--- src/rtl/mem_arbiter.sv ---
`default_nettype none
// ============================================================================
// Module      : mem_arbiter
// Description : Two-port arbiter sharing one variable-latency memory between
//               the instruction-fetch path and the data-access path. Grants
//               one requester at a time, handshakes completion with a
//               one-cycle ack, stalls the CPU while a request is pending and
//               aborts accesses that exceed TIMEOUT cycles.
//               Optional feature: define MEM_ARBITER_RR_EN for round-robin
//               tie-breaking. Otherwise data wins over fetch on a tie.
// Revision    : 1.0 - initial release
// ============================================================================
module mem_arbiter #(
    parameter int AW      = 32,
    parameter int DW      = 32,
    parameter int TIMEOUT = 255
) (
    input  logic          clk,
    input  logic          reset,
    input  logic          if_req,
    input  logic [AW-1:0] if_addr,
    output logic [DW-1:0] if_rdata,
    output logic          if_ack,
    output logic          if_err,
    input  logic          d_req,
    input  logic          d_we,
    input  logic [AW-1:0] d_addr,
    input  logic [DW-1:0] d_wdata,
    output logic [DW-1:0] d_rdata,
    output logic          d_ack,
    output logic          d_err,
    output logic          mem_req,
    output logic          mem_we,
    output logic [AW-1:0] mem_addr,
    output logic [DW-1:0] mem_wdata,
    input  logic [DW-1:0] mem_rdata,
    input  logic          mem_ready,
    output logic          cpu_stall
);

    typedef enum logic [1:0] {
        IDLE = 2'd0,
        BUSY = 2'd1,
        ACK  = 2'd2
    } state_t;

    // Counter only has to reach TIMEOUT-1
    localparam int CW = (TIMEOUT > 2) ? $clog2(TIMEOUT) : 1;
    localparam logic [CW-1:0] c_TO_LAST = CW'((TIMEOUT > 0) ? TIMEOUT - 1 : 0);

    state_t          r_state;
    state_t          w_next_state;
    logic            r_owner_d;      // 1 = data port owns the memory, 0 = fetch
    logic [CW-1:0]   r_cnt;
    logic            r_err;
    logic            r_we;
    logic [AW-1:0]   r_addr;
    logic [DW-1:0]   r_wdata;
    logic [DW-1:0]   r_if_rdata;
    logic [DW-1:0]   r_d_rdata;
    logic            w_any_req;
    logic            w_grant_d;
    logic            w_timeout;

    assign w_any_req = if_req | d_req;

`ifdef MEM_ARBITER_RR_EN
    // On a tie the port that did not own the last access wins
    assign w_grant_d = d_req & ~(if_req & r_owner_d);
`else
    // Data always beats fetch; fetch may starve under continuous d_req
    assign w_grant_d = d_req;
`endif

    assign w_timeout = (TIMEOUT != 0) && (r_cnt == c_TO_LAST);

    // State register
    always_ff @(posedge clk or negedge reset) begin
        if (!reset) r_state <= IDLE;
        else        r_state <= w_next_state;
    end

    // Next-state: grant in IDLE, finish on ready or timeout, ACK lasts one cycle
    always_comb begin
        w_next_state = r_state;
        case (r_state)
            IDLE:    if (w_any_req) w_next_state = BUSY;
            BUSY:    if (mem_ready || w_timeout) w_next_state = ACK;
            ACK:     w_next_state = IDLE;
            default: w_next_state = IDLE;
        endcase
    end

    // Grant: latch owner and the memory command, clear the timeout counter
    always_ff @(posedge clk or negedge reset) begin
        if (!reset) begin
            r_owner_d <= 1'b1;
            r_we      <= 1'b0;
            r_addr    <= '0;
            r_wdata   <= '0;
            r_cnt     <= '0;
        end else if (r_state == IDLE) begin
            r_cnt <= '0;
            if (w_any_req) begin
                r_owner_d <= w_grant_d;
                r_we      <= w_grant_d & d_we;
                r_addr    <= w_grant_d ? d_addr  : if_addr;
                r_wdata   <= w_grant_d ? d_wdata : '0;
            end
        end else if (r_state == BUSY) begin
            r_cnt <= r_cnt + 1'b1;
        end
    end

    // Completion: capture read data for the owner or record a timeout
    always_ff @(posedge clk or negedge reset) begin
        if (!reset) begin
            r_err      <= 1'b0;
            r_if_rdata <= '0;
            r_d_rdata  <= '0;
        end else if (r_state == BUSY) begin
            if (mem_ready) begin
                r_err <= 1'b0;
                if (!r_owner_d)  r_if_rdata <= mem_rdata;
                else if (!r_we)  r_d_rdata  <= mem_rdata;
            end else if (w_timeout) begin
                r_err <= 1'b1;
            end
        end
    end

    assign mem_req   = (r_state == BUSY);
    assign mem_we    = r_we;
    assign mem_addr  = r_addr;
    assign mem_wdata = r_wdata;

    assign if_ack    = (r_state == ACK) & ~r_owner_d;
    assign d_ack     = (r_state == ACK) &  r_owner_d;
    assign if_err    = if_ack & r_err;
    assign d_err     = d_ack  & r_err;
    assign if_rdata  = r_if_rdata;
    assign d_rdata   = r_d_rdata;

    assign cpu_stall = (if_req & ~if_ack) | (d_req & ~d_ack);

endmodule
`default_nettype wire

--- config.mk ---
export PLATFORM = ihp-sg13g2
export DESIGN_NAME = mem_arbiter
export DESIGN_NICKNAME = d
export VERILOG_FILES = /design/src/rtl/mem_arbiter.sv
export SDC_FILE = /design/constraint.sdc
export NUM_CORES = 1
export LEC_CHECK = 0
export ABC_CLOCK_PERIOD_IN_PS = 1100
export BUFFER_PORTS_ARGS = -buffer_cell sg13g2_buf_1
export CAP_MARGIN = 10
export CORE_ASPECT_RATIO = 0.5
export CORE_MARGIN = 18
export CORE_UTILIZATION = 38
export DETAILED_ROUTE_END_ITERATION = 16
export GPL_ROUTABILITY_DRIVEN = 0
export PLACE_DENSITY = 0.68
export SLEW_MARGIN = 5
export SYNTH_ARGS = -nofsm -noshare
export SYNTH_HDL_FRONTEND = slang
export SYNTH_SLANG_ARGS = --single-unit
--- constraint.sdc ---
create_clock -name clk -period 1.1 [get_ports clk]
set_clock_uncertainty 0.2 [all_clocks]
set_input_delay 0.055 -clock clk [delete_from_list [all_inputs] [get_ports clk]]
set_output_delay 0.055 -clock clk [all_outputs]
set_load 0.1 [all_outputs]
; ---- After elaboration in Yosys (flattened, before gate mapping)
; Cells that the tools add are included.
[classes]
add_sub_neg = 1
n_eq_ne = 5
mux = 9
bitwise_logic = 13
n_reduce_logical = 9
[ops]
columns = op, n
row1 = $mux 32, 2
row2 = $mux 8, 2
row3 = $add 8x1->8 const B, 1
row4 = $eq 8x8->1 const B, 1
row5 = $and 1x1->1, 7
row6 = $reduce_and 2->1, 3
row7 = $mux 2, 2
row8 = $not 1->1, 4
row9 = $pmux 2 s2, 1
row10 = $reduce_and 4->1, 1
row11 = $reduce_bool 2->1, 2
row12 = $reduce_and 3->1, 1
row13 = $eq 2x1->1 const B, 1
row14 = $eq 2x2->1 const B, 1
row15 = $logic_not 2->1, 1
row16 = $mux 1, 2
row17 = $ne 2x1->1 const B, 1
row18 = $ne 2x2->1 const B, 1
row19 = $or 1x1->1, 2
row20 = $logic_or 1x1->1, 1
[totals]
regBits = 141
in_bits = 134
out_inout_bits = 135
wordCells = 46

; ---- Depth between registers and ports, before layout
; Gate-level depths: netlist of the first run.
[logic_depth]
word_depth = 5
ltp_mapped = 8
depth_no_buf = 4

; ---- Worst setup path after synthesis of the first run
; OpenSTA, ideal clock, no wires.
[synth_path]
path_kind = flip-flop to output port
from = reg r_state[0]
to = out cpu_stall
arrival_ps = 1781
required_ps = 845
slack_ps = -936
path_stages_with_launch = 5
cell_sequence = dfrbpq_1 -> buf_4 -> nand2b_1 -> nor2_1 -> o21ai_1
[synth_between]
elab_chain_cells = 5
elab_cells_between_ends = 8
cone_classes = eq/ne (1) / bitwise (7)
[synth_lines]
columns = element, line_no
row1 = "start, declared", 51  ; state_t r_state;
row2 = "start signal, assigned", 80  ; else r_state <= w_next_state;
row3 = $eq 2x2->1, 137  ; assign if_ack = (r_state == ACK) & ~r_owner_d;
row4 = $and 1x1->1, 137
row5 = via if_ack, 23  ; output logic if_ack,
row6 = $not 1->1, 144  ; assign cpu_stall = (if_req & ~if_ack) | (d_req & ~d_ack);
row7 = $and 1x1->1, 144
row8 = $or 1x1->1, 144
row9 = "end, declared", 38  ; output logic cpu_stall
; The timed path passes the listed nets, and every way through them passes these cells.

; ---- Worst setup path in the final report of the first run
[layout_path]
from = reg r_state[1]
to = reg r_cnt[2]
[layout_between]
elab_chain_cells = 2
elab_cells_between_ends = 4
cone_classes = eq/ne (1) / mux (1) / reduce/logical (2)
[layout_lines]
columns = element, line_no
row1 = $eq 2x1->1 / $logic_not 2->1 (equally long branches), "110, 102"
row2 = $reduce_bool 2->1 (no line) / $mux 8 (equally long branches), n/a
row3 = "end signal, assigned", 111  ; r_cnt <= r_cnt + 1'b1;
row4 = "end, declared", 54  ; logic [CW-1:0] r_cnt;
; Several ways; a longest one is shown, not always the timed one.
; A chain may end at the register's enable or synchronous reset.

==> results of run 1 <==
synth_stat cells (all sizes together):
master  number  share of area [%]
mux2       131                 21
nand4        2               0.20
and2         8               0.65
or4          3               0.39
inv         38                1.9
nand3b       2               0.23
nor2b        2               0.16
nand2        9               0.59
or3          1               0.11
nand2b       3               0.29
a21o         3               0.34
dfrbpq     141                 62
buf         34                4.0
a21oi        2               0.16
nand3       39                3.2
a22oi        2               0.19
o21ai       43                3.5
nor3         1               0.15
nor2         8               0.55
through the flow:
stage	power (W)	instance area [um^2]	setup slack [ns]
3_5_place_dp	0.02471	14300	-0.2776
2_1_floorplan	0.02167	11430	-0.5306
6_report	0.03291	19110	-0.3432
3_3_place_gp	0.02455	14290	-0.1440
5_1_grt	0.03387	19110	-0.4086
4_1_cts	0.03214	18720	-0.3292
final cells by class:
| type | instances | share of cell area, % |
|---|---|---|
| clock inverter | 13 | 0.3703 |
| timing repair buffer | 523 | 35.50 |
| clock buffer | 49 | 7.871 |
| inverter | 38 | 1.244 |
| sequential | 141 | 36.17 |
| multi-input combinational | 259 | 18.85 |
registers in the layout (all words and copies together), names as in the netlist:
signal	cells
d_rdata	32
if_rdata	32
mem_addr	32
mem_wdata	32
mem_we	1
r_cnt	8
r_err	1
r_owner_d	1
r_state	2
worst reg2reg max path: stages (launching register included):
cell      delay, ns
dfrbpq_1       0.18
buf_2          0.10
buf_8          0.08
buf_1          0.08
buf_8          0.09
nand3b_1       0.21
mux2_1         0.21
o21ai_1        0.15
power groups by stage:
stage / registers [W] / logic (W) / clock network, W
4_1_cts: 0.0110 / 0.0148 / 0.00626
3_5_place_dp: 0.0111 / 0.0136 / 0
6_report: 0.0111 / 0.0155 / 0.00626
3_3_place_gp: 0.0110 / 0.0135 / 0
5_1_grt: 0.0113 / 0.0160 / 0.00656
2_1_floorplan: 0.0185 / 0.00321 / 0
routing by layer:
metal / share of wire [%] / vias up
Metal1: - / 2838
Metal4: 9.2 / 0
Metal2: 60 / 2949
Metal3: 31 / 349
Metal5: 0 / -
logic make-up (layout without fill, tap and decap cells):
group                  after synthesis  in the layout  synth area share, %
AO/OA/AOI/OAI                       50             50                4.205
buffers and inverters               72            623                5.884
flip-flops                         141            141                62.05
multiplexers                       131            131                21.35
AND/OR/NAND/NOR                     78             78                6.504
timing repair:
| item | in CTS | in global routing |
|---|---|---|
| hold buffers | 133 | 0 |
| endpoints found under the setup margin | 138 | 149 |
| endpoints found under the hold margin | 141 | 0 |
| setup buffers | 12 | 14 |
| pin swaps | 7 | 13 |
| gates resized for setup | 54 | 34 |
cell usage in the layout, fill, tap and decap left out:
cell,n
or4_1,3
and2_2,2
nand2_1,9
or3_1,1
inv_2,1
nand4_1,2
mux2_1,131
buf_4,12
buf_1,176
inv_1,49
inv_16,1
buf_2,142
dfrbpq_2,2
nor2_2,5
buf_16,37
nand3_1,39
and2_1,6
dlygate4sd3_1,133
a21oi_2,1
a21o_1,3
nand3b_1,2
nor2b_1,1
a21oi_1,1
a22oi_1,2
nand2b_2,2
nor2_1,3
o21ai_1,43
nor2b_2,1
nor3_2,1
dfrbpq_1,139
buf_8,72
nand2b_1,1
how the worst min path moves through the flow:
stage                            from             to  slack, ns
after floorplan                 reset     d_rdata[0]      -0.05
after global placement    d_wdata[18]  mem_wdata[18]       0.02
after detailed placement  d_wdata[10]  mem_wdata[10]       0.02
after CTS                 d_wdata[10]  mem_wdata[10]       0.02
after global routing       d_wdata[0]   mem_wdata[0]       0.03
final                     d_wdata[16]  mem_wdata[16]       0.05
==> results.toml, run 1 <==
[status]
status = "finished with violations"
violations = "fanout limit, setup timing"

[finish]
drive_gt1_share_pct = 27.27
fin_util_pct = 67.54
fillers = 1137
regArea_mm2 = 0.006911
final_cells = 1023
multiInputGateArea_mm2 = 0.003602
fin_nets = 1146
insertedDiodeCount = 0
area_delta_synth_final_pct = 71.67

[global_route]
grt-ovfl-total = 0
use_metal2_pct = 29.37
grt_util_metal4_pct = 0.8093
grt_pass1_wl_mm = 48.07
track_usage_pct = 9.787
antenna_found_initial = 0
grt_pass1_vias = 6054
grt_use_metal3_pct = 11.37
grt_busiest_layer = "Metal2"
grt_max_degree = 17

[synthesis]
syn_avg_cell_area_um2 = 23.58
yosysSeqAreaShare_pct = 62.05
synthesis.area_mm2 = 0.01113
synth_warnings = 1
synthCells = 472
synth_cell_types = 25
syn_nets = 606
synth_seq_cells = 141

[power_and_ir_drop]
seqPwrFrac_pct = 33.7
combinationalPowerShare_pct = 47.3
ir_drop_mv = 22.45
clkPwrFrac_pct = 19.0
switching_share_pct = 40.68
power.internal_w = 0.01952
p_sw_w = 0.01339
power-per-cell-area_mw_per_mm2 = 1722
leakage_nw = 819.8

[sta]
timing.setup.tns_ns = -27.23
hold_viol = 0
setup_ws_ns = -0.3432
maxSlewHeadroom_pct = 88.17
setup_violations = 145
rsz0062_at_grt = "yes"
maxSlewViolCount = 0
period_minus_slack_ns = 1.443
drv_fanout = 1
tightestPinTransition_ns = 0.2967
clock.fmax_mhz = 692.9
timing.hold.ws_ns = 0.04668
fin_crit_sh_pct = 131.2

[setup_path]
criticalPathCategory = "reg -> reg"
max_stage_delay_ns = 0.21
critPathBufInv = 4
crit_end = "r_cnt[2]"
ff2ff_path_depth = 7
worst_setup_path_start_kind = "register"
cp.depth = 7
cp_top_family = "buffers and inverters"
required_ns = 1.10
r2r-start = "r_state[1]"
worstPathArrival_ns = 1.45
critPathSlowestCell = "nand3b_1"
cpMostUsedCell = "buf_8"
setup.worst_path.start = "r_state[1]"
end_kind = "register"
r2r_slack_ns = -0.34
rr_endpoint = "r_cnt[2]"
path_cells = "buf_2, buf_8, buf_1, buf_8, nand3b_1, mux2_1, o21ai_1"
cp_max_fo = 3

[die]
start_util_pct = 39.34
fp.coreArea_mm2 = 0.02829
die_w_um = 278.0
row_count = 31
die_y_um = 157.0
io_pins = 269
taps = 0
dieArea_mm2 = 0.04366

[clock_tree]
clock_path_buffers = 3
clockRootBuffer = "buf_8"
clkTransAtPathRegs_ns = 0.03
numCtsBuffers = 49
cts_tree = "done"
clock_latency_ns = 0.36
cts_sinks = 141
htreeDepth = 5

[routing]
dr_wl_metal3_mm = 10.97
drtPass1Iterations = 4
drt_iter0_markers = 461
wirelength_mm = 35.63
antenna_left = 0
routedWlPerCell_um = 34.82
drc_errors = 0
vias = 6136
drt-metal2-wl_mm = 21.40
via_per_inst = 5.998
wl_metal4_mm = 3.261

[min_path]
hp-class = "in -> reg"
hold_depth = 4

[placement]
dp.cells = 804
dp_hpwl_mm = 22.26
port_buffers = 268

[run]
drv_cap = 0
Note: power is estimated with default switching activity, not from simulation.
==> run 2, diff against run 1 <==
--- a/config.mk
+++ b/config.mk
@@ -5,7 +5,7 @@
 export SDC_FILE = /design/constraint.sdc
 export NUM_CORES = 1
 export LEC_CHECK = 0
-export ABC_CLOCK_PERIOD_IN_PS = 1100
+export ABC_CLOCK_PERIOD_IN_PS = 1600
 export BUFFER_PORTS_ARGS = -buffer_cell sg13g2_buf_1
 export CAP_MARGIN = 10
 export CORE_ASPECT_RATIO = 0.5
@@ -13,7 +13,7 @@
 export CORE_UTILIZATION = 38
 export DETAILED_ROUTE_END_ITERATION = 16
 export GPL_ROUTABILITY_DRIVEN = 0
-export PLACE_DENSITY = 0.68
+export PLACE_DENSITY = 0.65
 export SLEW_MARGIN = 5
 export SYNTH_ARGS = -nofsm -noshare
 export SYNTH_HDL_FRONTEND = slang
==> constraint.sdc (replaced) <==
create_clock -name clk -period 1.6 [get_ports clk]
set_clock_uncertainty 0.2 [all_clocks]
set_input_delay 0.08 -clock clk [delete_from_list [all_inputs] [get_ports clk]]
set_output_delay 0.08 -clock clk [all_outputs]
set_load 0.1 [all_outputs]
==> run 2 against run 1 <==
Net effect:
- the flow finishes with violations (fanout limit)
- via count decreased by 8.7%
- sequential power shrank 32%
- global-route usage shrank 1.1 points
- final cell count fell by 4.8%
- routed wire length shrank 18%
- worst setup slack gained 0.46 ns
- cell area down 11%
- core utilization down 7.4 points
- first-iteration DRC count down 31%
- non-clock buffer count decreased by 49
- critical endpoint is now mem_wdata[30]
- highest routed layer unchanged
==> results.toml, run 2 (synthesis gave the netlist of run 1 again) <==
[status]
status = "finished with violations"
violations = "fanout limit"

[power_and_ir_drop]
leakage_nw = 871.7
power-per-cell-area_mw_per_mm2 = 1207
power_w = 0.02053
power.internal_w = 0.01189
ir_drop_mv = 13.80
p_sw_w = 0.008644
clkPwrFrac_pct = 20.8
switching_share_pct = 42.10
combinationalPowerShare_pct = 42.4
seqPwrFrac_pct = 36.8

[routing]
drt-metal2-wl_mm = 18.15
wirelength_mm = 29.36
wl_metal4_mm = 1.830
antenna_left = 0
routedWlPerCell_um = 30.14
dr_wl_metal3_mm = 9.383
drt_iter0_markers = 316
vias = 5600
via_per_inst = 5.749
drtPass1Iterations = 4
drc_errors = 0

[die]
dieArea_mm2 = 0.04366
die_y_um = 157.0
io_pins = 269
taps = 0
die_w_um = 278.0
fp.coreArea_mm2 = 0.02829
start_util_pct = 39.34
row_count = 31

[setup_path]
worst_setup_path_start_kind = "register"
ff2ff_path_depth = 6
worstPathArrival_ns = 1.51
required_ns = 1.63
criticalPathCategory = "reg -> reg"
end_kind = "register"
cp_max_fo = 8

[sta]
fin_crit_sh_pct = 92.50
setup_violations = 0
drv_fanout = 1
rsz0062_at_grt = "no"
maxSlewViolCount = 0
period_minus_slack_ns = 1.480
maxSlewHeadroom_pct = 81.76
timing.hold.ws_ns = 0.04430
hold_viol = 0
tightestPinTransition_ns = 0.4574
clock.fmax_mhz = 675.7

[global_route]
grt_max_degree = 17
antenna_found_initial = 0
use_metal2_pct = 26.25
grt_util_metal4_pct = 0.4815
grt_pass1_vias = 5679
track_usage_pct = 8.665
grt-ovfl-total = 0
grt_pass1_wl_mm = 43.23
grt_busiest_layer = "Metal2"
grt_use_metal3_pct = 10.06

[finish]
final_cells = 974
insertedDiodeCount = 0
layout_commonest_cell = "buf_1"
drive_gt1_share_pct = 7.700
area_delta_synth_final_pct = 52.80
fin_nets = 1097
most-common-layout-cells = "buf_1, dfrbpq_1, dlygate4sd3_1, mux2_1, inv_1"

[clock_tree]
cts_tree = "done"
cts_sinks = 141
clock_path_buffers = 3
numCtsBuffers = 49
clock_latency_ns = 0.36
clkTransAtPathRegs_ns = 0.03
cts_setup_buffers = 0
htreeDepth = 5
clockRootBuffer = "buf_8"

[placement]
dp.cells = 776
dp_hpwl_mm = 21.14
port_buffers = 268

[min_path]
hp-class = "in -> reg"
hold_depth = 5

[run]
drv_cap = 0
run 2: cell types whose count changed in the layout (fill, tap and decap cells not counted), sizes merged:
cell / change
buf: -52
dlygate4sd3: +3
run 2: area by class of cell:
cell class	instances	area [um^2]
repair buffers	474	4741
fillers	1345	11280
clock buffers	49	1504
inverters	38	208.7
flip-flops and latches	141	6907
multi-input cells	259	3576
clock inverters	13	70.76
run 2: power by group through the flow:
stage	combinational (W)	sequential (W)	clock [W]
final	0.00870	0.00756	0.00427
after global placement	0.00840	0.00758	0
after floorplan	0.00192	0.0127	0
after global routing	0.00905	0.00769	0.00449
after detailed placement	0.00845	0.00760	0
after CTS	0.00870	0.00757	0.00431
run 2: routing by layer:
layer / part of all wire, % / up-vias
Metal1: - / 2747
Metal2: 62 / 2632
Metal3: 32 / 221
Metal4: 6.2 / 0
Metal5: 0 / -
run 2: worst max-delay path, cell delays in order, from the launching register on:
cell and delay (ns):
dfrbpq_1 0.22, nor2_2 0.09, buf_2 0.12, buf_4 0.13, nand3_1 0.11, dlygate4sd3_1 0.43
o21ai_1 0.04
run 2: final timing paths:
check	start	endpoint	slack, ns
max	r_state[1]	mem_wdata[30]	0.12
min	d_req	mem_addr[8]	0.04
max reg2reg	r_state[1]	mem_wdata[30]	0.12
min reg2reg	mem_wdata[20]	mem_wdata[20]	0.10
max in group asynchronous	reset	d_rdata[19]	0.49
min in group asynchronous	reset	mem_wdata[30]	0.22
run 2: stage by stage:
stage	TNS [ns]	util (%)	setup slack [ns]	area [um^2]
after floorplan	-0.05617	-	-0.05617	11140
after global routing	0	60.12	0.03976	17010
after global placement	0	46.67	0.1586	13200
after detailed placement	0	46.67	0.1317	13200
after CTS	0	60.08	0.09905	17000
final	0	60.12	0.1201	17010
run 2: timing repair:
item / CTS / global route
endpoints found under the setup margin: 0 / 3
hold endpoints to repair: 140 / 0
gates resized for setup: 0 / 3
hold buffers: 136 / 0
==> run 3, diff against run 2 <==
--- a/config.mk
+++ b/config.mk
@@ -14,6 +14,7 @@
 export DETAILED_ROUTE_END_ITERATION = 16
 export GPL_ROUTABILITY_DRIVEN = 0
 export PLACE_DENSITY = 0.65
+export REMOVE_ABC_BUFFERS = 1
 export SLEW_MARGIN = 5
 export SYNTH_ARGS = -nofsm -noshare
 export SYNTH_HDL_FRONTEND = slang
==> run 3 against run 2 <==
Net effect:
- the run still ends with fanout limit unresolved
- critical path depth fell by 3
- fmax fell by 1.5%
- routed wire length fell by 2.3%
- sequential cell count did not move
- non-clock buffer count did not move
- final cell count did not move
- sequential power barely moved
- register-to-register slack barely moved
- worst hold slack improved by 0.016 ns
- clock power barely moved
- power barely moved
- cell area rose by 0.19%
- critical path type is now reg -> out
- largest cell class unchanged
- highest routed layer is now Metal5
==> results.toml, run 3 (synthesis gave the netlist of run 1 again) <==
[status]
status = "finished with violations"
violations = "fanout limit"

[finish]
area_delta_synth_final_pct = 53.09
fin_util_pct = 60.23
drive_gt1_share_pct = 7.906
most-common-layout-cells = "buf_1, dfrbpq_1, dlygate4sd3_1, mux2_1, inv_1"
layout_commonest_cell = "buf_1"
insertedDiodeCount = 0
final_cells = 974
fillers = 1356
fin_nets = 1097
fin_area_mm2 = 0.01704

[global_route]
antenna_found_initial = 0
grt_pass1_vias = 5619
track_usage_pct = 8.627
grt_max_degree = 17
grt-ovfl-total = 0
grt_pass1_wl_mm = 42.98

[min_path]
worst_hold_path.endpoint = "mem_wdata[19]"
min-delay-start = "d_req"
hp-class = "in -> reg"
hold_depth = 6

[sta]
fin_crit_sh_pct = 93.92
timing.hold.ws_ns = 0.06008
setup_ws_ns = 0.09720
maxSlewHeadroom_pct = 81.42
hold_viol = 0
drv_fanout = 1
maxSlewViolCount = 0
clock.fmax_mhz = 665.4
tightestPinTransition_ns = 0.4658
setup_violations = 0
period_minus_slack_ns = 1.503
rsz0062_at_grt = "no"

[routing]
routedWlPerCell_um = 29.47
drtPass1Iterations = 4
wirelength_mm = 28.70
drc_errors = 0
antenna_left = 0
via_per_inst = 5.552
drt_iter0_markers = 236
vias = 5408

[clock_tree]
htreeDepth = 5
cts_sinks = 141
clkTransAtPathRegs_ns = 0.03
clock_latency_ns = 0.36
clockRootBuffer = "buf_8"
clock_path_buffers = 3
numCtsBuffers = 49
cts_tree = "done"

[setup_path]
ff2ff_path_depth = 6
cp_top_family = "buffers and inverters"
worstPathArrival_ns = 1.22
critPathBufInv = 2
criticalPathCategory = "reg -> out"
required_ns = 1.32
rr_endpoint = "d_rdata[11]"
end_kind = "primary output"
max_stage_delay_ns = 0.37
critPathSlowestCell = "buf_1"
r2r_slack_ns = 0.11
r2r-start = "r_state[1]"
path_cells = "nand2b_2, inv_2, buf_1"
cp.depth = 3
worst_setup_path_start_kind = "register"
cp_max_fo = 8

[run]
drv_cap = 0

[die]
fp.coreArea_mm2 = 0.02829
io_pins = 269
die_w_um = 278.0
row_count = 31
dieArea_mm2 = 0.04366
taps = 0
start_util_pct = 39.34
die_y_um = 157.0

[placement]
placed_cell_area_mm2 = 0.01331
pre_cts_slack_ns = 0.1126
dp_hpwl_mm = 21.17
port_buffers = 268
dp.cells = 780

[power_and_ir_drop]
leakage_nw = 869.8
power-per-cell-area_mw_per_mm2 = 1206
ir_drop_mv = 18.21
==> run 3: worst max path at each step <==
stage	slack, ns	to	start
final	0.1	mem_req	r_state[1]
after global routing	0.02	mem_req	r_state[1]
after CTS	0.09	mem_req	r_state[1]
after detailed placement	0.11	d_rdata[11]	r_state[1]
after global placement	0.18	d_rdata[12]	r_state[1]
after floorplan	-1.59	mem_addr[0]	r_state[1]
==> run 3: final cells by class <==
type	count	area (um^2)	share of cell area, %
Clock buffer	49	1504	8.827
Clock inverter	13	70.76	0.4152
Inverter	38	208.7	1.224
Multi-Input combinational cell	259	3569	20.94
Sequential cell	141	6907	40.53
Timing Repair Buffer	474	4781	28.06
==> run 3: power by group <==
part / switching, W / internal (W)
clock: 0.00128 / 0.00298
sequential: 0.000559 / 0.00699
combinational: 0.00681 / 0.00192
==> run 3: metrics by stage <==
step,setup TNS (ns),power (W)
finish,0,0.02055
global route,0,0.02126
CTS,0,0.02062
detailed placement,0,0.01610
global placement,0,0.01602
floorplan,-143.50,0.01451
==> run 3: worst reg2reg max path: cells and delay by family (launching register included) <==
kind	cells	stage delay [ns]
simple gates	2	0.33
buf+inv	3	0.40
mux	1	0.19
flops	1	0.24
==> run 3: timing repair <==
action	CTS	global route
hold endpoints to repair	141	0
hold buffers	132	0
setup endpoints to repair	0	1
resized for setup	0	1
setup buffers	0	0
==> run 3: layer usage <==
metal   vias to the layer above  wire length [um]  GRT usage [%]
Metal1                     2741                 -              -
Metal2                     2507             18390          26.26
Metal3                      156              9178          10.16
Metal4                        4              1107         0.1742
Metal5                        -                20              0
